The PDK used here is ASAP7 with modified .lib files: the timing, capacitance and power values were changed, while the .lef, .gds and wire RC files are unchanged. All results below are for the modified .lib, and differ from what the original PDK gives.

<file path="src/rtl/ic_data_ecc_scrub_ctrl.sv">
// IC data RAM ECC scrub controller: classifies decoder results, counts
// and logs errors, and writes corrected single-bit words back to the RAM.
module ic_data_ecc_scrub_ctrl #(
  parameter int unsigned ACK_TIMEOUT = 15,
  parameter int unsigned CNT_W       = 8
) (
  input  logic             clk,
  input  logic             rst_a,
  input  logic             chk_valid,
  input  logic [10:0]      chk_addr,
  input  logic             chk_sb_err,
  input  logic             chk_db_err,
  input  logic             chk_addr_err,
  input  logic [6:0]       chk_syndrome,
  input  logic [31:0]      chk_data,
  input  logic [7:0]       chk_ecc,
  input  logic             scrub_en,
  input  logic             err_clr,
  output logic             scrub_req,
  output logic [10:0]      scrub_addr,
  output logic [31:0]      scrub_wdata,
  output logic [7:0]       scrub_wecc,
  input  logic             scrub_ack,
  output logic             busy,
  output logic             fatal_err,
  output logic             scrub_fail,
  output logic [CNT_W-1:0] sb_cnt,
  output logic [CNT_W-1:0] db_cnt,
  output logic             log_valid,
  output logic [1:0]       log_type,
  output logic [10:0]      log_addr,
  output logic [6:0]       log_syndrome
);

  localparam logic [1:0] ST_IDLE  = 2'd0;
  localparam logic [1:0] ST_REQ   = 2'd1;
  localparam logic [1:0] ST_DRAIN = 2'd2;

  localparam logic [1:0] EV_NONE = 2'b00;
  localparam logic [1:0] EV_SB   = 2'b01;
  localparam logic [1:0] EV_DB   = 2'b10;
  localparam logic [1:0] EV_ADDR = 2'b11;

  localparam logic [7:0] WAIT_LAST = 8'(ACK_TIMEOUT - 1);

  localparam logic [CNT_W-1:0] CNT_ONE = CNT_W'(1);
  localparam logic [CNT_W-1:0] CNT_MAX = '1;

  logic [1:0] state;
  logic [7:0] wait_cnt;
  logic [1:0] ev_type;
  logic       ev_any;
  logic       ev_sb;
  logic       ev_fatal;

  // Address errors outrank double errors, which outrank single errors.
  always_comb begin
    ev_type = EV_NONE;
    if (chk_valid) begin
      unique case (1'b1)
        chk_addr_err:
          ev_type = EV_ADDR;
        !chk_addr_err && chk_db_err:
          ev_type = EV_DB;
        !chk_addr_err && !chk_db_err
          && chk_sb_err:
          ev_type = EV_SB;
        default:
          ev_type = EV_NONE;
      endcase
    end
  end

  assign ev_any   = ev_type != EV_NONE;
  assign ev_sb    = ev_type == EV_SB;
  assign ev_fatal = ev_type[1];

  assign scrub_req = state == ST_REQ;
  assign busy      = state != ST_IDLE;

  always_ff @(posedge clk) begin
    if (rst_a) begin
      state       <= ST_IDLE;
      wait_cnt    <= '0;
      scrub_addr  <= '0;
      scrub_wdata <= '0;
      scrub_wecc  <= '0;
      scrub_fail  <= 1'b0;
    end else begin
      scrub_fail <= 1'b0;
      case (state)
        ST_IDLE: begin
          if (ev_sb && scrub_en) begin
            state       <= ST_REQ;
            wait_cnt    <= '0;
            scrub_addr  <= chk_addr;
            scrub_wdata <= chk_data;
            scrub_wecc  <= chk_ecc;
          end
        end
        ST_REQ: begin
          // An ack in the final wait cycle still counts as accepted.
          if (scrub_ack) begin
            state <= ST_DRAIN;
          end else if (wait_cnt == WAIT_LAST) begin
            state      <= ST_IDLE;
            scrub_fail <= 1'b1;
          end else begin
            wait_cnt <= wait_cnt + 8'd1;
          end
        end
        ST_DRAIN: begin
          state <= ST_IDLE;
        end
        default: begin
          state <= ST_IDLE;
        end
      endcase
    end
  end

  always_ff @(posedge clk) begin
    if (rst_a) begin
      fatal_err <= 1'b0;
    end else begin
      fatal_err <= ev_fatal;
    end
  end

  // A same-cycle event survives a clear and becomes the first count.
  always_ff @(posedge clk) begin
    if (rst_a) begin
      sb_cnt <= '0;
      db_cnt <= '0;
    end else if (err_clr) begin
      sb_cnt <= ev_sb ? CNT_ONE : '0;
      db_cnt <= ev_fatal ? CNT_ONE : '0;
    end else begin
      if (ev_sb && sb_cnt != CNT_MAX) begin
        sb_cnt <= sb_cnt + CNT_ONE;
      end
      if (ev_fatal && db_cnt != CNT_MAX) begin
        db_cnt <= db_cnt + CNT_ONE;
      end
    end
  end

  always_ff @(posedge clk) begin
    if (rst_a) begin
      log_valid    <= 1'b0;
      log_type     <= '0;
      log_addr     <= '0;
      log_syndrome <= '0;
    end else if (ev_any && (err_clr || !log_valid)) begin
      log_valid    <= 1'b1;
      log_type     <= ev_type;
      log_addr     <= chk_addr;
      log_syndrome <= chk_syndrome;
    end else if (err_clr) begin
      log_valid    <= 1'b0;
      log_type     <= '0;
      log_addr     <= '0;
      log_syndrome <= '0;
    end
  end

endmodule

</file>
<file path="config.mk">
export PLATFORM = asap7
export DESIGN_NAME = ic_data_ecc_scrub_ctrl
export DESIGN_NICKNAME = d
export VERILOG_FILES = /design/src/rtl/ic_data_ecc_scrub_ctrl.sv
export SDC_FILE = /design/constraint.sdc
export NUM_CORES = 1
export LEC_CHECK = 0
export ABC_AREA = 1
export ABC_CLOCK_PERIOD_IN_PS = 800
export BC_NLDM_LIB_FILES = /design/modified/asap7sc7p5t_AO_RVT_FF_nldm_211120.lib /design/modified/asap7sc7p5t_INVBUF_RVT_FF_nldm_220122.lib /design/modified/asap7sc7p5t_OA_RVT_FF_nldm_211120.lib /design/modified/asap7sc7p5t_SIMPLE_RVT_FF_nldm_211120.lib /design/modified/asap7sc7p5t_SEQ_RVT_FF_nldm_220123.lib
export BUFFER_PORTS_ARGS = -buffer_cell BUFx2_ASAP7_75t_R
export CAP_MARGIN = 15
export CORE_AREA = 1 1 18.4 11.7
export CORNER = BC
export DETAILED_ROUTE_END_ITERATION = 7
export DIE_AREA = 0 0 19.4 12.7
export PLACE_DENSITY = 0.69
export SLEW_MARGIN = 0
export SYNTH_ARGS = -nofsm -noshare
export SYNTH_HDL_FRONTEND = slang
export SYNTH_SLANG_ARGS = --single-unit
</file>
<file path="constraint.sdc">
# times in ps, capacitances in fF
create_clock -name clk -period 800 [get_ports clk]
set_input_delay 40 -clock clk [delete_from_list [all_inputs] [get_ports clk]]
set_output_delay 40 -clock clk [all_outputs]
set_load 1 [all_outputs]
</file>
<file path="asap7_excerpts/config.mk">
# Excerpt of asap7/config.mk
# A value set with ?= is a default, which the design's own settings replace.
export DONT_USE_CELLS          = *x1p*_ASAP7* *xp*_ASAP7*
export DONT_USE_CELLS          += SDF* ICG*
export PLACE_DENSITY ?= 0.60
export MIN_ROUTING_LAYER       ?= M2
export MIN_CLK_ROUTING_LAYER   ?= M4
export MAX_ROUTING_LAYER       ?= M7
</file>
<file path="asap7_excerpts/tech.lef">
# Excerpt of asap7/lef/asap7_tech_1x_201209.lef
LAYER M1
  TYPE ROUTING ;
  DIRECTION VERTICAL ;
  PITCH 0.036 ;
  WIDTH 0.018 ;
END M1
LAYER M2
  TYPE ROUTING ;
  DIRECTION HORIZONTAL ;
  WIDTH 0.018 ;
  PITCH 0.045 0.036 ;
END M2
LAYER M3
  TYPE ROUTING ;
  DIRECTION VERTICAL ;
  PITCH 0.036 ;
  WIDTH 0.018 ;
END M3
LAYER M4
  TYPE ROUTING ;
  DIRECTION HORIZONTAL ;
  PITCH 0.048 ;
  WIDTH 0.024 ;
END M4
LAYER M5
  TYPE ROUTING ;
  DIRECTION VERTICAL ;
  PITCH 0.048 ;
  WIDTH 0.024 ;
END M5
LAYER M6
  TYPE ROUTING ;
  DIRECTION HORIZONTAL ;
  PITCH 0.064 ;
  WIDTH 0.032 ;
END M6
LAYER M7
  TYPE ROUTING ;
  DIRECTION VERTICAL ;
  PITCH 0.064 ;
  WIDTH 0.032 ;
  TYPE ROUTING ;
  DIRECTION VERTICAL ;
END M7
# Excerpt of asap7/lef/asap7sc7p5t_28_R_1x_220121a.lef
SITE asap7sc7p5t
  CLASS CORE ;
  SIZE 0.054 BY 0.270 ;
END asap7sc7p5t
</file>
<file path="asap7_excerpts/setRC.tcl">
# Excerpt of asap7/setRC.tcl
# kohm/um and fF/um, for estimates until the routed wires are extracted.
set_layer_rc -layer M2 -resistance 4.62311E-02 -capacitance 1.84542E-01
set_layer_rc -layer M3 -resistance 3.63251E-02 -capacitance 1.53955E-01
set_layer_rc -layer M4 -resistance 2.03083E-02 -capacitance 1.89434E-01
set_layer_rc -layer M5 -resistance 1.93005E-02 -capacitance 1.71593E-01
set_layer_rc -layer M6 -resistance 1.18619E-02 -capacitance 1.76146E-01
set_layer_rc -layer M7 -resistance 1.25311E-02 -capacitance 1.47030E-01
set_wire_rc -signal -resistance 3.23151E-02 -capacitance 1.73323E-01
set_wire_rc -clock -resistance 5.13971E-02 -capacitance 1.44549E-01
</file>
<file path="asap7_excerpts/modified/cells.lib">
/* Modified .lib (not the original ASAP7 values) */
/* An excerpt, not the whole library; the values are the modified ones that the flow read. It holds,
   for a selection of cell families, the type with the most total area after synthesis (run 1). Some
   cells of the worst setup path after layout (run 1) are included. Delay tables are given for some
   arcs of that path, cut to the rows and columns near its slews and loads. Where several tables fit
   an arc's edges, the slowest sets its delay; tables that set no delay on this path are left out.
   Further tables are examples, with their first few index points only. Units and nominal
   conditions, the same in each file, are given once. Other cells, attributes and tables are
   omitted. */
/* /design/modified/asap7sc7p5t_AO_RVT_FF_nldm_211120.lib (modified) */
library (asap7sc7p5t_AO_RVT_FF_nldm_211120) {
  delay_model : table_lookup;
  capacitive_load_unit (1,ff);
  leakage_power_unit : "1pW";
  time_unit : "1ps";
  voltage_unit : "1V";
  input_threshold_pct_fall : 50;
  input_threshold_pct_rise : 50;
  nom_voltage : 0.77;
  output_threshold_pct_fall : 50;
  output_threshold_pct_rise : 50;
  slew_lower_threshold_pct_fall : 10;
  slew_lower_threshold_pct_rise : 10;
  slew_upper_threshold_pct_fall : 90;
  slew_upper_threshold_pct_rise : 90;
  lu_table_template (delay_template_7x7_x1) {
    variable_1 : input_net_transition;
    variable_2 : total_output_net_capacitance;
  }
  power_lut_template (power_template_7x7_x1) {
    variable_1 : input_transition_time;
    variable_2 : total_output_net_capacitance;
  }
  cell (AOI21x1_ASAP7_75t_R) {
    area : 0.11664;
    leakage_power () {
      value : 46.0518;
    }
    pin (Y) {
      direction : output;
      function : "(!A1 * !B) + (!A2 * !B)";
      max_capacitance : 23.04;
      timing () {
        related_pin : "A1";
        timing_sense : negative_unate;
        timing_type : combinational;
        cell_rise (delay_template_7x7_x1) {
          index_1 ("20, 40");
          index_2 ("0.72, 1.44");
          values ( \
            "9.23552, 11.5326", \
            "11.3913, 14.1605" \
          );
        }
      }
      internal_power () {
        related_pin : "B";
        when : "(!A1 * !A2)";
        rise_power (power_template_7x7_x1) {
          index_1 ("5, 10, 20");
          index_2 ("0.36, 0.72");
          values ( \
            "0.295568, 0.29992", \
            "0.290594, 0.293008", \
            "0.294457, 0.29532" \
          );
        }
      }
    }
    pin (A1) {
      direction : input;
      capacitance : 1.53734;
    }
    pin (A2) {
      direction : input;
      capacitance : 1.35131;
    }
    pin (B) {
      direction : input;
      capacitance : 1.53961;
    }
  }
}
/* /design/modified/asap7sc7p5t_INVBUF_RVT_FF_nldm_220122.lib (modified) */
library (asap7sc7p5t_INVBUF_RVT_FF_nldm_211120) {
  lu_table_template (delay_template_7x7_x1) {
    variable_1 : input_net_transition;
    variable_2 : total_output_net_capacitance;
  }
  cell (BUFx2_ASAP7_75t_R) {
    area : 0.0729;
    leakage_power () {
      value : 49.5778;
    }
    pin (Y) {
      direction : output;
      function : "A";
      max_capacitance : 92.16;
    }
    pin (A) {
      direction : input;
      capacitance : 0.594353;
    }
  }
  cell (BUFx3_ASAP7_75t_R) {
    area : 0.08748;
    pin (Y) {
      direction : output;
      function : "A";
      max_capacitance : 92.16;
      timing () {
        related_pin : "A";
        timing_sense : positive_unate;
        timing_type : combinational;
        cell_fall (delay_template_7x7_x1) {
          index_1 ("10, 20");
          index_2 ("23.04, 46.08");
          values ( \
            "36.4799, 56.8915", \
            "40.0037, 60.3938" \
          );
        }
      }
    }
    pin (A) {
      direction : input;
      capacitance : 0.714318;
    }
  }
  cell (INVx1_ASAP7_75t_R) {
    area : 0.04374;
    leakage_power () {
      value : 24.136;
    }
    pin (Y) {
      direction : output;
      function : "!A";
      max_capacitance : 46.08;
    }
    pin (A) {
      direction : input;
      capacitance : 0.916179;
    }
  }
  cell (INVx3_ASAP7_75t_R) {
    area : 0.0729;
    pin (Y) {
      direction : output;
      function : "!A";
      max_capacitance : 92.16;
      timing () {
        related_pin : "A";
        timing_sense : negative_unate;
        timing_type : combinational;
        cell_rise (delay_template_7x7_x1) {
          index_1 ("10, 20, 40, 80, 160, 320");
          index_2 ("2.88, 5.76, 11.52, 23.04, 46.08");
          values ( \
            "12.7493, 17.5179, 26.6693, 44.2811, 80.0684", \
            "16.6685, 22.9238, 32.6269, 50.6032, 86.0702", \
            "22.2834, 30.7009, 43.4444, 62.9853, 98.5376", \
            "29.9209, 41.2968, 57.967, 84.0821, 123.549", \
            "40.9946, 56.0335, 79.0307, 113.318, 165.808", \
            "57.1081, 76.8895, 107.704, 154.078, 223.951" \
          );
        }
      }
    }
    pin (A) {
      direction : input;
      capacitance : 2.62566;
    }
  }
}
/* /design/modified/asap7sc7p5t_OA_RVT_FF_nldm_211120.lib (modified) */
library (asap7sc7p5t_OA_RVT_FF_nldm_211120) {
  lu_table_template (delay_template_7x7_x1) {
    variable_1 : input_net_transition;
    variable_2 : total_output_net_capacitance;
  }
  power_lut_template (power_template_7x7_x1) {
    variable_1 : input_transition_time;
    variable_2 : total_output_net_capacitance;
  }
  cell (OAI21x1_ASAP7_75t_R) {
    area : 0.11664;
    leakage_power () {
      value : 84.2486;
    }
    pin (Y) {
      direction : output;
      function : "(!A1 * !A2) + (!B)";
      max_capacitance : 46.08;
      timing () {
        related_pin : "B";
        timing_sense : negative_unate;
        timing_type : combinational;
        when : "(!A1 * A2)";
        cell_fall (delay_template_7x7_x1) {
          index_1 ("20, 40");
          index_2 ("0.72, 1.44");
          values ( \
            "14.795, 17.9605", \
            "18.521, 22.6536" \
          );
        }
      }
      internal_power () {
        related_pin : "B";
        when : "(!A1 * A2)";
        rise_power (power_template_7x7_x1) {
          index_1 ("5, 10, 20");
          index_2 ("0.72, 1.44, 2.88");
          values ( \
            "0.457298, 0.46614, 0.478438", \
            "0.446704, 0.45204, 0.463314", \
            "0.44683, 0.45088, 0.455099" \
          );
        }
      }
    }
    pin (A1) {
      direction : input;
      capacitance : 1.11529;
    }
    pin (A2) {
      direction : input;
      capacitance : 0.971028;
    }
    pin (B) {
      direction : input;
      capacitance : 1.241;
    }
  }
}
/* /design/modified/asap7sc7p5t_SIMPLE_RVT_FF_nldm_211120.lib (modified) */
library (asap7sc7p5t_SIMPLE_RVT_FF_nldm_250407) {
  lu_table_template (delay_template_7x7) {
    variable_1 : input_net_transition;
    variable_2 : total_output_net_capacitance;
  }
  cell (AND2x2_ASAP7_75t_R) {
    area : 0.08748;
    cell_leakage_power : 50.2642;
    leakage_power () {
      value : 50.2642;
    }
    pin (Y) {
      direction : output;
      function : "(A * B)";
      max_capacitance : 92.16;
      timing () {
        related_pin : "A";
        timing_sense : positive_unate;
        timing_type : combinational;
        cell_rise (delay_template_7x7) {
          index_1 ("5, 10, 20");
          index_2 ("1.44, 2.88");
          values ( \
            "14.6598, 17.17", \
            "15.6383, 18.1461", \
            "17.3846, 19.9057" \
          );
        }
      }
    }
    pin (A) {
      direction : input;
      capacitance : 0.588148;
    }
    pin (B) {
      direction : input;
      capacitance : 0.600091;
    }
  }
  cell (NAND2x1_ASAP7_75t_R) {
    area : 0.08748;
    pin (Y) {
      direction : output;
      function : "(!A) + (!B)";
      max_capacitance : 46.08;
      timing () {
        related_pin : "B";
        timing_sense : negative_unate;
        timing_type : combinational;
        cell_fall (delay_template_7x7) {
          index_1 ("160, 320");
          index_2 ("1.44, 2.88");
          values ( \
            "16.7928, 25.753", \
            "17.5031, 29.5146" \
          );
        }
      }
    }
    pin (A) {
      direction : input;
      capacitance : 1.44583;
    }
    pin (B) {
      direction : input;
      capacitance : 1.44794;
    }
  }
  cell (NAND3x1_ASAP7_75t_R) {
    area : 0.16038;
    cell_leakage_power : 96.0634;
    leakage_power () {
      value : 96.0634;
    }
    pin (Y) {
      direction : output;
      function : "(!A) + (!B) + (!C)";
      max_capacitance : 46.08;
    }
    pin (A) {
      direction : input;
      capacitance : 1.90371;
    }
    pin (B) {
      direction : input;
      capacitance : 1.85183;
    }
    pin (C) {
      direction : input;
      capacitance : 1.78677;
    }
  }
  cell (NOR2x1_ASAP7_75t_R) {
    area : 0.08748;
    cell_leakage_power : 44.4967;
    leakage_power () {
      value : 44.4967;
    }
    pin (Y) {
      direction : output;
      function : "(!A * !B)";
      max_capacitance : 46.08;
    }
    pin (A) {
      direction : input;
      capacitance : 0.947813;
    }
    pin (B) {
      direction : input;
      capacitance : 0.960645;
    }
  }
  cell (NOR2x2_ASAP7_75t_R) {
    area : 0.1458;
    pin (Y) {
      direction : output;
      function : "(!A * !B)";
      max_capacitance : 92.16;
      timing () {
        related_pin : "A";
        timing_sense : negative_unate;
        timing_type : combinational;
        cell_fall (delay_template_7x7) {
          index_1 ("40, 80");
          index_2 ("1.44, 2.88");
          values ( \
            "15.7063, 19.1617", \
            "20.4477, 24.9109" \
          );
        }
      }
    }
    pin (A) {
      direction : input;
      capacitance : 1.83423;
    }
    pin (B) {
      direction : input;
      capacitance : 1.93712;
    }
  }
}
/* /design/modified/asap7sc7p5t_SEQ_RVT_FF_nldm_220123.lib (modified) */
library (asap7sc7p5t_SEQ_RVT_FF_nldm_220123) {
  lu_table_template (delay_template_7x7) {
    variable_1 : input_net_transition;
    variable_2 : total_output_net_capacitance;
  }
  power_lut_template (passive_power_template_7x1) {
    variable_1 : input_transition_time;
  }
  cell (DFFHQNx1_ASAP7_75t_R) {
    area : 0.2916;
    leakage_power () {
      value : 82.8839;
    }
    pin (QN) {
      direction : output;
      function : "IQN";
      max_capacitance : 46.08;
      timing () {
        related_pin : "CLK";
        timing_sense : non_unate;
        timing_type : rising_edge;
        cell_rise (delay_template_7x7) {
          index_1 ("20, 40");
          index_2 ("1.44, 2.88");
          values ( \
            "74.205, 84.0073", \
            "80.8864, 90.6853" \
          );
        }
      }
    }
    pin (CLK) {
      direction : input;
      capacitance : 0.647292;
      internal_power () {
        when : "(!D * !QN)";
        fall_power (passive_power_template_7x1) {
          index_1 ("5, 10, 20");
          values ( \
            "0.810231, 0.803691, 0.79787" \
          );
        }
      }
    }
    pin (D) {
      direction : input;
      capacitance : 0.770474;
    }
    ff (IQN,IQNN) {
      clocked_on : "CLK";
      next_state : "!D";
    }
  }
}
</file>
The following results are with the modified .lib, not the original.
Cells and area after synthesis (run 1), for the excerpt's cell types:

Instances and area
* DFFHQNx1: count 100, area of all instances 29.160 um^2
* AOI21x1: count 98, area of all instances 11.431 um^2
* OAI21x1: count 55, area of all instances 6.415 um^2
* INVx1: count 108, area of all instances 4.724 um^2
* NAND3x1: count 27, area of all instances 4.330 um^2
* NAND2x1: count 35, area of all instances 3.062 um^2
* NOR2x1: count 24, area of all instances 2.100 um^2
* BUFx2: count 26, area of all instances 1.895 um^2
* AND2x2: count 17, area of all instances 1.487 um^2
* BUFx3: count 4, area of all instances 0.350 um^2
* INVx3: count 2, area of all instances 0.146 um^2
* NOR2x2: count 1, area of all instances 0.146 um^2
* other types (11): count 61, area of all instances 6.488 um^2
* total: count 558, area of all instances 71.734 um^2

Worst setup path after layout (run 1), arc by arc:

Loads are pin plus wire capacitance. Wire resistance can move a delay away from a plain table lookup.

* path kind: reg2reg
* clock arrival at the launching flip-flop: 60.4 ps

Arcs
* DFFHQNx1: timing arc CLK->QN, edges rise->rise, input wire delay 0.0 ps, input transition 30.7 ps, output load 2.81 fF, arc delay 87.0 ps, output arrival 147.3 ps
* NOR2x2: timing arc A->Y, edges rise->fall, input wire delay 0.2 ps, input transition 46.1 ps, output load 2.74 fF, arc delay 19.6 ps, output arrival 167.2 ps
* INVx3: timing arc A->Y, edges fall->rise, input wire delay 0.2 ps, input transition 21.6 ps, output load 5.41 fF, arc delay 22.5 ps, output arrival 189.8 ps
* OAI21x1: timing arc B->Y, edges rise->fall, input wire delay 0.6 ps, input transition 28.8 ps, output load 0.73 fF, arc delay 16.5 ps, output arrival 207.0 ps
* BUFx3: timing arc A->Y, edges fall->fall, input wire delay 0.0 ps, input transition 19.1 ps, output load 43.52 fF, arc delay 47.6 ps, output arrival 254.6 ps
* INVx3: timing arc A->Y, edges fall->rise, input wire delay 19.8 ps, input transition 112.6 ps, output load 43.14 fF, arc delay 130.5 ps, output arrival 404.9 ps
* NAND2x1: timing arc B->Y, edges rise->fall, input wire delay 11.1 ps, input transition 206.4 ps, output load 1.75 fF, arc delay 19.1 ps, output arrival 435.0 ps
* AOI21x1: timing arc A1->Y, edges fall->rise, input wire delay 0.2 ps, input transition 37.6 ps, output load 0.82 fF, arc delay 11.5 ps, output arrival 446.8 ps

* data arrival time: 446.8 ps
* required time: 844.8 ps
* slack: 398.0 ps

The following results are with the modified .lib, not the original.
==> impl_summary.md, run 1 <==
Floorplanning
The die covers 246 um^2. The core area is 183 um^2. In this run the count of I/O pins placed on the die edge is 159.

The overall die width is 19.4 um. The die span in y is 12.7 um. The initialized floorplan defines 39 standard-cell rows. The initial core utilization is 0.393.

STA
The max-slew violation total from the final report is 0. The tightest hold path in the finished design has a slack of 0.771 ps. The share of the clock period used by the worst path after layout is 0.502. Setup repair after global routing left no endpoint under its margin. Setup slack closes at 398 ps. Static timing analysis puts the maximum clock frequency at 2490 MHz. The total negative slack for setup checks is 0 ps.

For the pin with the worst max-slew slack, the measured transition is 239 ps. Counting I/O delays and the setup requirement, the final critical path takes 402 ps. The worst slew slack as a fraction of its limit is 0.253. Setup violations remaining at the end of the flow were counted as 0. The worst clock skew on the final layout is 4.43 ps. The number of hold violations in the final report is 0.

Run
The number of violations of the max-capacitance limit is 0.

Clock tree
The CTS tree is built. The total clock buffers created by CTS is 9. The number of resized instances in the post-cts repair step is 0. The clock latency on the worst-skew pair is 60 ps. After clock tree synthesis, the clock-pin slew on the worst setup and hold paths is 35 ps. The clock tree root buffer cell is BUFx4. The clock passes through at most 2 buffers. The H-tree depth reported by CTS is 3. The number of setup buffers added after CTS is 0. Counting every sink on the clock net gives 100. The number of hold buffers added after CTS is 74.

Placed design
The congestion estimate from routability-driven global placement came to 0.540. In this run the tool buffered the top-level ports with 158 buffer cells. The total half-perimeter wirelength after legalization and detailed placement is 1.14 mm. The worst slack at placement is 413 ps. In this run the cell area measured after placement is 83.4 um^2. Counting tap cells, the placed design contains a total of 766 instances.

Setup path
The endpoint arrival time on the critical path is 447 ps. Along the worst path, the maximum fanout reaches 21. The worst setup path is captured at a register.

The startpoint identified for the worst register-to-register timing path is log_valid. The endpoint required time on the critical path is 845 ps. The class of the most critical setup path is reg -> reg.

STA classifies the critical path startpoint as a register. In this run the worst setup path begins at log_valid.

Power and ir drop
The share of total power dissipated in the clock network is 0.309. The analysis attributes to net switching a power of 131 uW. The portion of total power attributed to combinational logic is 0.178. The internal power contribution is 297 uW. The part of the power in registers is 0.512. For this design the static power due to leakage is 0.0331 uW. The worst IR drop on VDD is 1710 uV. The ratio of total power to cell area is 4680 mW/mm^2. The switching fraction of total power is 0.307.

Drt
Detailed routing inserted a total of 5,401 vias. The final routed wirelength across all metal layers is 1.54 mm. Dividing the detail-routed via count by the number of cells gives 6.24. Dividing the detail-routed wire length by the instance count gives 1.78 um.

The length of the first detailed-routing pass in iterations is 3. The detailed router finished its first iteration with 91 violations. Once detail routing completed, the nets flagged for antenna violations numbered 0. The DRC violation count after routing is 0.

Synth
Averaged over all synthesized cells, the footprint is 0.129 um^2. The leading register cell type out of synthesis is DFFHQNx1. The post-synthesis instance total is 558. In this run, distinct cell masters in the synthesized netlist total 23. In this run, synthesis produced a sequential element count of 100. The share of the Yosys chip area taken by registers is 0.407. The most common cell in the synthesized netlist is INVx1. The async set-or-reset flop fraction in the synthesized netlist is 0. The top cell type by total area after synthesis is DFFHQNx1. After synthesis, the cell types taking the most area are DFFHQNx1 41%, AOI21x1 16%, OAI21x1 8.9%, INVx1 6.6%, NAND3x1 6.0%.

The share of synthesized area in the top cell type comes to 0.407. Synthesis produced a netlist with a net count of 625. The synthesis warning total is 1.

In the synthesized netlist, the cells that appear most often are 108 x INVx1, 100 x DFFHQNx1, 98 x AOI21x1. The area of the mapped netlist is 71.7 um^2.

Worst hold path
The startpoint identified for the worst hold timing path is chk_data[15]. The min-delay analysis places its worst path in the category in -> reg.

GRT
The total overflow left after global routing is 0. In the global route stage, M2 resource usage came out at 0.179. The pin count of the biggest net entering global routing is 70. The via count of the first global-routing pass is 5,310. In the global route stage, M4 resource usage came out at 0.0300. The global routing M3 resource utilization is 0.140. The layer with the highest usage after global routing is M2.

The total track usage is 0.0763. The first-pass GRT wire length is 2.49 mm.

Final layout
The relative area change from synthesis to final layout is 27.6%. The filler cells instantiated in the layout total 883. Of the cells placed in the final design, the portion with a size suffix greater than 1 is 0.380. The finished layout holds 865 standard cells, fillers aside. The area of all placed cells without fillers is 91.6 um^2. At the end of the flow, the number of nets in the layout was 849. The number of antenna cells inserted is 0.

Run status
The run finished with clean final reports.
per-layer routing:
layer | vias to the layer above | routed length (um)
M5 | 0 | 72
M1 | 2216 | -
M4 | 91 | 149
M6 | 0 | 0
M2 | 2784 | 631
M3 | 310 | 689
M7 | - | 0
layout make-up:
class	count	area (um^2)	share of cell area
clock buffer	10	1.06	0.0116
inverter	111	4.97	0.0543
multi-input combinational	315	35.1	0.383
tap	78	2.27	0.0248
timing repair buffer	245	18.0	0.196
sequential	100	29.2	0.318
clock inverter	6	1.04	0.0113
critical path: stages, from the launching register on:
cell	delay, ps
DFFHQNx1	87
NOR2x2	20
INVx3	22
OAI21x1	16
BUFx3	48
INVx3	130
NAND2x1	19
AOI21x1	12
state kept, by name, indices dropped and copies added (netlist names):
name,flops
scrub_wdata,32
log_addr,11
scrub_addr,11
db_cnt,8
sb_cnt,8
scrub_wecc,8
wait_cnt,8
log_syndrome,7
log_type,2
state,2
fatal_err,1
log_valid,1
scrub_fail,1
cells by family after synthesis:
kind of cell | synth area share
AO/OA/AOI/OAI | 0.289
buffers and inverters | 0.105
AND/OR/NAND/NOR | 0.199
flip-flops | 0.407
cell usage in the layout, fill, tap and decap left out, types with 2 or more instances in the layout:
cell type	n
BUFx2	241
INVx2	2
BUFx6f	2
DFFHQNx1	100
NAND2x2	10
INVx3	4
BUFx3	3
AND2x2	17
NOR3x1	2
AND3x1	14
NAND2x1	34
NOR2x1	24
AO21x1	24
INVx1	106
AND4x1	3
OA21x2	4
OAI21x1	55
NAND3x1	27
INVx4	2
AOI21x1	98
BUFx4	9
power groups by stage:
stage                     combinational [uW]  clock (uW)  sequential (uW)
final                                   76.4         132              219
after global routing                    79.4         140              220
after CTS                               74.9         135              219
after detailed placement                65.8           0              227
after global placement                  65.2           0              227
after floorplan                         44.0           0              227
worst paths after layout:
path,end,depth (start not counted),slack (ps)
max reg2reg,log_addr[10],7,398
min,scrub_wdata[15],4,0.8
min reg2reg,scrub_wdata[30],1,65
max,log_addr[10],7,398
metrics by stage:
step | util | total power, uW
finish | 0.502 | 428
global route | 0.502 | 439
floorplan | - | 271
CTS | 0.498 | 429
detailed placement | 0.457 | 293
global placement | 0.457 | 293
Note: power is estimated with default switching activity, not from simulation.
==> run 2, diff against run 1 <==
--- a/config.mk
+++ b/config.mk
@@ -6,7 +6,7 @@
 export NUM_CORES = 1
 export LEC_CHECK = 0
 export ABC_AREA = 1
-export ABC_CLOCK_PERIOD_IN_PS = 800
+export ABC_CLOCK_PERIOD_IN_PS = 330
 export BC_NLDM_LIB_FILES = /design/modified/asap7sc7p5t_AO_RVT_FF_nldm_211120.lib /design/modified/asap7sc7p5t_INVBUF_RVT_FF_nldm_220122.lib /design/modified/asap7sc7p5t_OA_RVT_FF_nldm_211120.lib /design/modified/asap7sc7p5t_SIMPLE_RVT_FF_nldm_211120.lib /design/modified/asap7sc7p5t_SEQ_RVT_FF_nldm_220123.lib
 export BUFFER_PORTS_ARGS = -buffer_cell BUFx2_ASAP7_75t_R
 export CAP_MARGIN = 15
@@ -14,7 +14,7 @@
 export CORNER = BC
 export DETAILED_ROUTE_END_ITERATION = 7
 export DIE_AREA = 0 0 19.4 12.7
-export PLACE_DENSITY = 0.69
+export PLACE_DENSITY = 0.72
 export SLEW_MARGIN = 0
 export SYNTH_ARGS = -nofsm -noshare
 export SYNTH_HDL_FRONTEND = slang
==> constraint.sdc (replaced) <==
# times in ps, capacitances in fF
create_clock -name clk -period 330 [get_ports clk]
set_input_delay 16.5 -clock clk [delete_from_list [all_inputs] [get_ports clk]]
set_output_delay 16.5 -clock clk [all_outputs]
set_load 1 [all_outputs]
The following results are with the modified .lib, not the original.
==> run 2 against run 1 <==
Compared with the run above:
- worst hold slack better by 0.72 ps
- sequential power is 140% higher
- via count is 12% higher
- critical path depth is 1 higher
- largest cell class unchanged
- combinational power grew to 2.9 times the previous value
- power is 150% higher
==> impl_summary.md, run 2 (same netlist as run 1, synthesis figures left out) <==
Clock tree
The clock transition at the registers of the reported paths is 30 ps (-5 ps). The total clock buffers created by CTS is 9 (unchanged). The clock latency on the worst-skew pair was 61 ps (about the same). The sink count of the clock tree is 100 (unchanged). The clock tree root buffer cell is BUFx4.

The CTS tree is built. The number of buffers between clock root and the deepest sink is 2 (unchanged). The number of setup buffers added after CTS is 0 (unchanged). The H-tree depth reported by CTS is 3 (unchanged).

The number of resized instances in the post-cts repair step is 0 (unchanged).

STA
Setup repair after global routing left no endpoint under its margin. The worst clock skew on the final layout came to 5.18 ps (+0.747 ps). The actual transition at the worst max-transition pin is 127 ps (-112 ps). The total negative slack for setup checks came to 0 ps (unchanged). The max-slew violation total from the final report is 0 (unchanged). The timing-limited maximum frequency is 3360 MHz (+35%). The total of endpoints with negative setup slack in the final report was 0 (unchanged). The number of hold violations in the final report was 0 (unchanged). The final critical path time including I/O delays and setup is 298 ps (-104 ps).

The final critical-path setup slack is 32.0 ps (-366 ps). The worst slew slack as a fraction of its limit is 0.603 (+0.350). The share of the clock period used by the worst path after layout came to 0.903 (+0.401).

Drt
The count of antenna-violating nets left after detailed routing is 0 (unchanged). The violation count after the first detailed-route iteration is 86 (-5.5%). The final routed wirelength across all metal layers came to 1.69 mm (+9.7%). The DRC violation count after routing came to 0 (unchanged). The wire length on M2 is 658 um (+4.3%).

The routed wire length per instance was 1.69 um (-5.1%). The routed length on M3 was 811 um (+18%). The via density per instance came to 6.06 (-2.9%). The routed length on M4 was 154 um (+3.4%). The vias after detailed routing was 6,063 (+12%).

The length of the first detailed-routing pass in iterations is 4 (+1).

Floorplanning
The overall die width is 19.4 um (unchanged). The number of I/O pins is 159 (unchanged). The cell row count is 39 (unchanged). The core area is 183 um^2 (unchanged).

The initial core utilization was 0.393 (unchanged). The die outline area was 246 um^2 (unchanged). The die span in y is 12.7 um (unchanged).

Setup path
The endpoint required time on the critical path came to 372 ps (-473 ps). STA classifies the critical path startpoint as a register. The critical path endpoint category is a register. The endpoint arrival time on the critical path is 340 ps (-107 ps). The length in cells of the worst reg-to-reg path is 8 (+1). The maximum fanout along the worst path was 8 (-62%). The startpoint identified for the worst register-to-register timing path is wait_cnt[1]. The most critical setup path has its endpoint at wait_cnt[3]. The slack of the worst reg-to-reg path is 32 ps (-366 ps). The critical path starts at wait_cnt[1]. The class of the most critical setup path is reg -> reg. In this run the critical register-to-register path is captured at wait_cnt[3].

Run status
The run finished with clean final reports.

Run
The number of violations of the max-capacitance limit came to 0 (unchanged).

Placed design
The number of buffers inserted by port buffering is 158 (unchanged). The total half-perimeter wirelength after legalization and detailed placement is 1.17 mm (+2.6%). The global placement routability congestion came to 0.558 (+3.3%). The worst slack at placement was 41.7 ps (-371 ps).

GRT
The pin count of the biggest net entering global routing is 43 (-39%). The first-pass GRT wire length was 2.70 mm (+8.5%). The overflow left after global routing is 0 (unchanged). The total track usage is 0.0829 (+0.00662). The via count of the first global-routing pass came to 5,884 (+11%).

Final layout
Relative to the synthesized area, the layout overhead comes to 41.4%. Leaving out fill and tap cells, the most frequent cells in the layout are 362 x BUFx2, 106 x INVx1, 100 x DFFHQNx1. The number of antenna cells inserted is 0 (unchanged).

The most common library cell in the layout ignoring fill and taps is BUFx2. The number of nets in the finished design is 984 (+16%). scrub_wdata holds more flip-flops than any other register.

The number of flip-flops in the largest register is 32 (unchanged). The largest registers in the layout are scrub_wdata: 32 flops, log_addr: 11 flops, scrub_addr: 11 flops. The share of final-layout standard cells stronger than drive strength 1 is 0.471 (+0.0908).

Power and ir drop
The leakage power is 0.0373 uW (+13%). The ratio of total power to cell area is 10,500 mW/mm^2 (+120%). The worst IR drop on VDD is 3380 uV (+98%). The total power of the final layout is 1060 uW (+150%).

Worst hold path
The min-delay analysis places its worst path in the category in -> reg.
-- run 2: cell types whose count changed in the layout (fill, tap and decap cells not counted) --
cell          before  now
BUFx2            241  362
BUFx3              3   15
BUFx6f             2    3
CKINVDCx6p67       1    0
INVx2              2    3
INVx4              2    1
INVx5              0    1
INVx6              1    2
-- run 2: how the worst min path moves through the flow --
stage	start	endpoint	cells after the start
floorplan	scrub_ack	state[1]	1
global placement	scrub_ack	state[1]	2
detailed placement	scrub_ack	state[1]	2
CTS	chk_addr[2]	log_addr[2]	3
global route	chk_addr[3]	scrub_addr[3]	5
finish	chk_addr[3]	scrub_addr[3]	5
-- run 2: where the power goes --
part           internal (uW)  switching, uW  leakage [uW]
Clock                   99.5            210      0.000774
Combinational            112            110        0.0275
Sequential               523           8.73       0.00902
-- run 2: through the flow --
stage | utilization | instances | hold slack, ps | instance area [um^2]
2_1_floorplan | - | 558 | 9.98 | 71.7
3_3_place_gp | 0.464 | 780 | 27.2 | 84.8
3_5_place_dp | 0.464 | 780 | 27.4 | 84.8
4_1_cts | 0.539 | 958 | -35.0 | 98.4
5_1_grt | 0.556 | 1000 | -0.102 | 101
6_report | 0.556 | 1000 | 1.49 | 101
-- run 2: routing by layer --
layer	GRT usage	share of wire
M2	0.187	0.39
M3	0.162	0.48
M4	0.0308	0.091
M5	0.0258	0.040
M6	0	0
M7	0	0
-- run 2: area by class of cell --
type | instances | area, um^2
inverters | 111 | 4.97
multi-input cells | 315 | 35.1
well taps | 78 | 2.27
clock buffers | 9 | 0.919
clock inverters | 7 | 0.875
fillers | 857 | 81.1
flip-flops and latches | 100 | 29.2
repair buffers | 380 | 28.1
-- run 2: repair_timing --
action                                  CTS  global route
hold buffers                            162            42
hold endpoints to repair                 91            38
endpoints found under the setup margin    0             0
-- run 2: critical path: stages (launching register included) --
cell and delay [ps]:
DFFHQNx1 91, INVx1 43, NAND2x1 17, NOR2x1 14, AOI21x1 16, NAND2x1 32, BUFx3 36, AO21x1 21
AOI21x1 9
==> run 3, diff against run 2 <==
--- a/config.mk
+++ b/config.mk
@@ -6,7 +6,6 @@
 export NUM_CORES = 1
 export LEC_CHECK = 0
 export ABC_AREA = 1
-export ABC_CLOCK_PERIOD_IN_PS = 330
 export BC_NLDM_LIB_FILES = /design/modified/asap7sc7p5t_AO_RVT_FF_nldm_211120.lib /design/modified/asap7sc7p5t_INVBUF_RVT_FF_nldm_220122.lib /design/modified/asap7sc7p5t_OA_RVT_FF_nldm_211120.lib /design/modified/asap7sc7p5t_SIMPLE_RVT_FF_nldm_211120.lib /design/modified/asap7sc7p5t_SEQ_RVT_FF_nldm_220123.lib
 export BUFFER_PORTS_ARGS = -buffer_cell BUFx2_ASAP7_75t_R
 export CAP_MARGIN = 15
@@ -14,7 +13,9 @@
 export CORNER = BC
 export DETAILED_ROUTE_END_ITERATION = 7
 export DIE_AREA = 0 0 19.4 12.7
+export MAX_ROUTING_LAYER = M5
 export PLACE_DENSITY = 0.72
+export RECOVER_POWER = 25
 export SLEW_MARGIN = 0
 export SYNTH_ARGS = -nofsm -noshare
 export SYNTH_HDL_FRONTEND = slang
The following results are with the modified .lib, not the original.
==> run 3 against run 2 <==
Compared with the run above:
- maximum frequency is 0.22% higher
- combinational power about the same
- clock skew is 0.28 ps higher
- largest power group unchanged
- die area is the same
- clock power fell by 4%
- highest routed layer unchanged
==> impl_summary.md, run 3 (same netlist as run 1, synthesis figures left out) <==
Run status
The flow ran to the end, and the final reports show no timing, DRC or antenna violations.

Run
The number of violations of the max-capacitance limit is 0 (unchanged).

Clock tree
The total clock buffers created by CTS came to 9 (unchanged). TritonCTS built the clock tree. The number of setup buffers added after CTS is 0 (unchanged). The number of buffers between clock root and the deepest sink is 2 (unchanged). The H-tree depth reported by CTS was 3 (unchanged). The sink count of the clock tree was 100 (unchanged). The clock transition at the registers of the reported paths is 30 ps (about the same). The clock latency on the worst-skew pair came to 61 ps (about the same).

CTS placed an instance of BUFx4 at the clock tree root.

Power and ir drop
The total power of the final layout came to 1050 uW (-1.1%). The ratio of total power to cell area is 10,400 mW/mm^2 (-0.96%). The worst IR drop on VDD is 3700 uV (+9.3%). The leakage power is 0.0377 uW (+1.0%).

Floorplanning
The core area is 183 um^2 (unchanged). The die outline area is 246 um^2 (unchanged). The number of I/O pins is 159 (unchanged). The cell row count was 39 (unchanged). The overall die width is 19.4 um (unchanged).

The initial core utilization is 0.393 (unchanged). The die span in y is 12.7 um (unchanged).

Final layout
The utilization after layout came to 0.555 (-0.000639). The count of fill cells added during filler insertion is 852 (-0.58%). The final cell count without fillers is 997 (-0.30%). The number of antenna cells inserted is 0 (unchanged).

The number of flip-flops in the largest register is 32 (unchanged). The largest register by flop count is scrub_wdata. The library cell used most frequently in the layout, excluding fill and tap cells, is BUFx2.

The area of all placed cells without fillers is 101 um^2 (-0.11%). The library cells used most frequently in the layout, excluding fill and tap cells, are 360 x BUFx2, 106 x INVx1, 100 x DFFHQNx1. The largest registers in the layout are scrub_wdata: 32 flops, log_addr: 11 flops, scrub_addr: 11 flops.

Relative to the synthesized area, the layout overhead comes to 41.2%. The share of final-layout standard cells stronger than drive strength 1 was 0.469 (-0.00173). The number of nets in the finished design is 981 (-0.30%).

STA
The timing-limited maximum frequency was 3360 MHz (+0.22%). The share of the clock period used by the worst path after layout came to 0.901 (-0.00197). The worst slew slack as a fraction of its limit came to 0.628 (+0.0244). The actual transition at the worst max-transition pin is 119 ps (-7.80 ps). The worst clock skew on the final layout is 5.46 ps (+0.281 ps). The total negative slack for setup checks was 0 ps (unchanged). The final critical path time including I/O delays and setup was 297 ps (-0.650 ps). The total of endpoints with negative setup slack in the final report came to 0 (unchanged). The max-slew violation total from the final report is 0 (unchanged). The number of hold violations in the final report came to 0 (unchanged). Setup repair after global routing left no endpoint under its margin.

GRT
The total track usage is 0.107 (+0.0243). The pin count of the biggest net entering global routing was 44 (+2.3%). The first-pass GRT wire length is 2.67 mm (-1.3%). The overflow left after global routing is 0 (unchanged). The via count of the first global-routing pass came to 5,841 (-0.73%).

Drt
The vias after detailed routing is 6,041 (-0.36%). The final routed wirelength across all metal layers is 1.69 mm (unchanged). The count of antenna-violating nets left after detailed routing is 0 (unchanged). The DRC violation count after routing is 0 (unchanged). The violation count after the first detailed-route iteration was 103 (+20%).

The length of the first detailed-routing pass in iterations is 4 (unchanged). The via density per instance came to 6.06 (about the same). The routed wire length per instance was 1.70 um (+0.30%).

Setup path
The endpoint required time on the critical path came to 371 ps (about the same). The worst setup path is launched from a register. STA classifies the critical path endpoint as a register.

The maximum fanout along the worst path is 7 (-1). The worst setup path is of the reg -> reg kind. The endpoint arrival time on the critical path was 338 ps (-2 ps).

Placed design
The number of buffers inserted by port buffering came to 158 (unchanged). The global placement routability congestion is 0.591 (+5.9%). The total placed instance area is 85.1 um^2 (+0.38%). The total half-perimeter wirelength after legalization and detailed placement is 1.16 mm (-0.86%). The count of placed standard cells including taps is 779 (-0.13%).

Worst hold path
In this run the worst hold path is classified as in -> reg.
[run 3: changes by cell type in the layout (fill, tap and decap cells not counted), sizes merged]
cell / before / now
BUF: 389 / 386
CKINVDC: 1 / 0
INV: 117 / 118
[run 3: final timing paths]
| path | start | endpoint | slack, ps | depth (start not counted) |
|---|---|---|---|---|
| worst min register to register | scrub_wdata[6] | scrub_wdata[6] | 65 | 1 |
| worst max-delay path | wait_cnt[1] | wait_cnt[4] | 33 | 8 |
| worst max register to register | wait_cnt[1] | wait_cnt[4] | 33 | 8 |
| worst min-delay path | chk_addr[2] | scrub_addr[2] | 1 | 5 |
[run 3: metal layers]
layer  global-route usage  routed length [um]  up-vias
M6                      -                   0        0
M1                      -                   -     2480
M2                  0.179                 654     3115
M7                      -                   0        -
M4                 0.0317                 159       91
M5                 0.0252                  66        0
M3                  0.166                 811      355
[run 3: stage by stage]
| step | worst slack (ps) | hold WS (ps) |
|---|---|---|
| 5_1_grt | 21.2 | 0.322 |
| 3_3_place_gp | 48.1 | 26.6 |
| 2_1_floorplan | 51.8 | 9.98 |
| 6_report | 32.6 | 1.29 |
| 3_5_place_dp | 41.7 | 27.1 |
| 4_1_cts | 31.4 | -34.7 |
[run 3: critical path, stage by stage, from the launching register on]
cell and delay (ps):
DFFHQNx1 91, INVx1 44, NAND2x1 17, NOR2x1 15, AOI21x1 17, NAND2x1 25
BUFx3 36, AO21x1 22, AOI21x1 9
[run 3: area by class of cell]
type | instances | area (um^2) | share of cell area
Clock inverter | 7 | 0.583 | 0.00576
Clock buffer | 9 | 0.919 | 0.00907
Inverter | 111 | 4.97 | 0.0491
Sequential cell | 100 | 29.2 | 0.288
Timing Repair Buffer | 377 | 28.3 | 0.280
Tap cell | 78 | 2.27 | 0.0225
Multi-Input combinational cell | 315 | 35.1 | 0.346
[run 3: where the power goes]
part           switching (uW)  total (uW)  internal [uW]
Combinational             110         223            113
Sequential               8.74         532            523
Clock                     202         298           95.6
Total                     320        1050            731
[run 3: what timing repair did]
item                                   CTS  global route
hold buffers                           162            40
endpoints found under the hold margin   91            34
resized for setup                        0             0
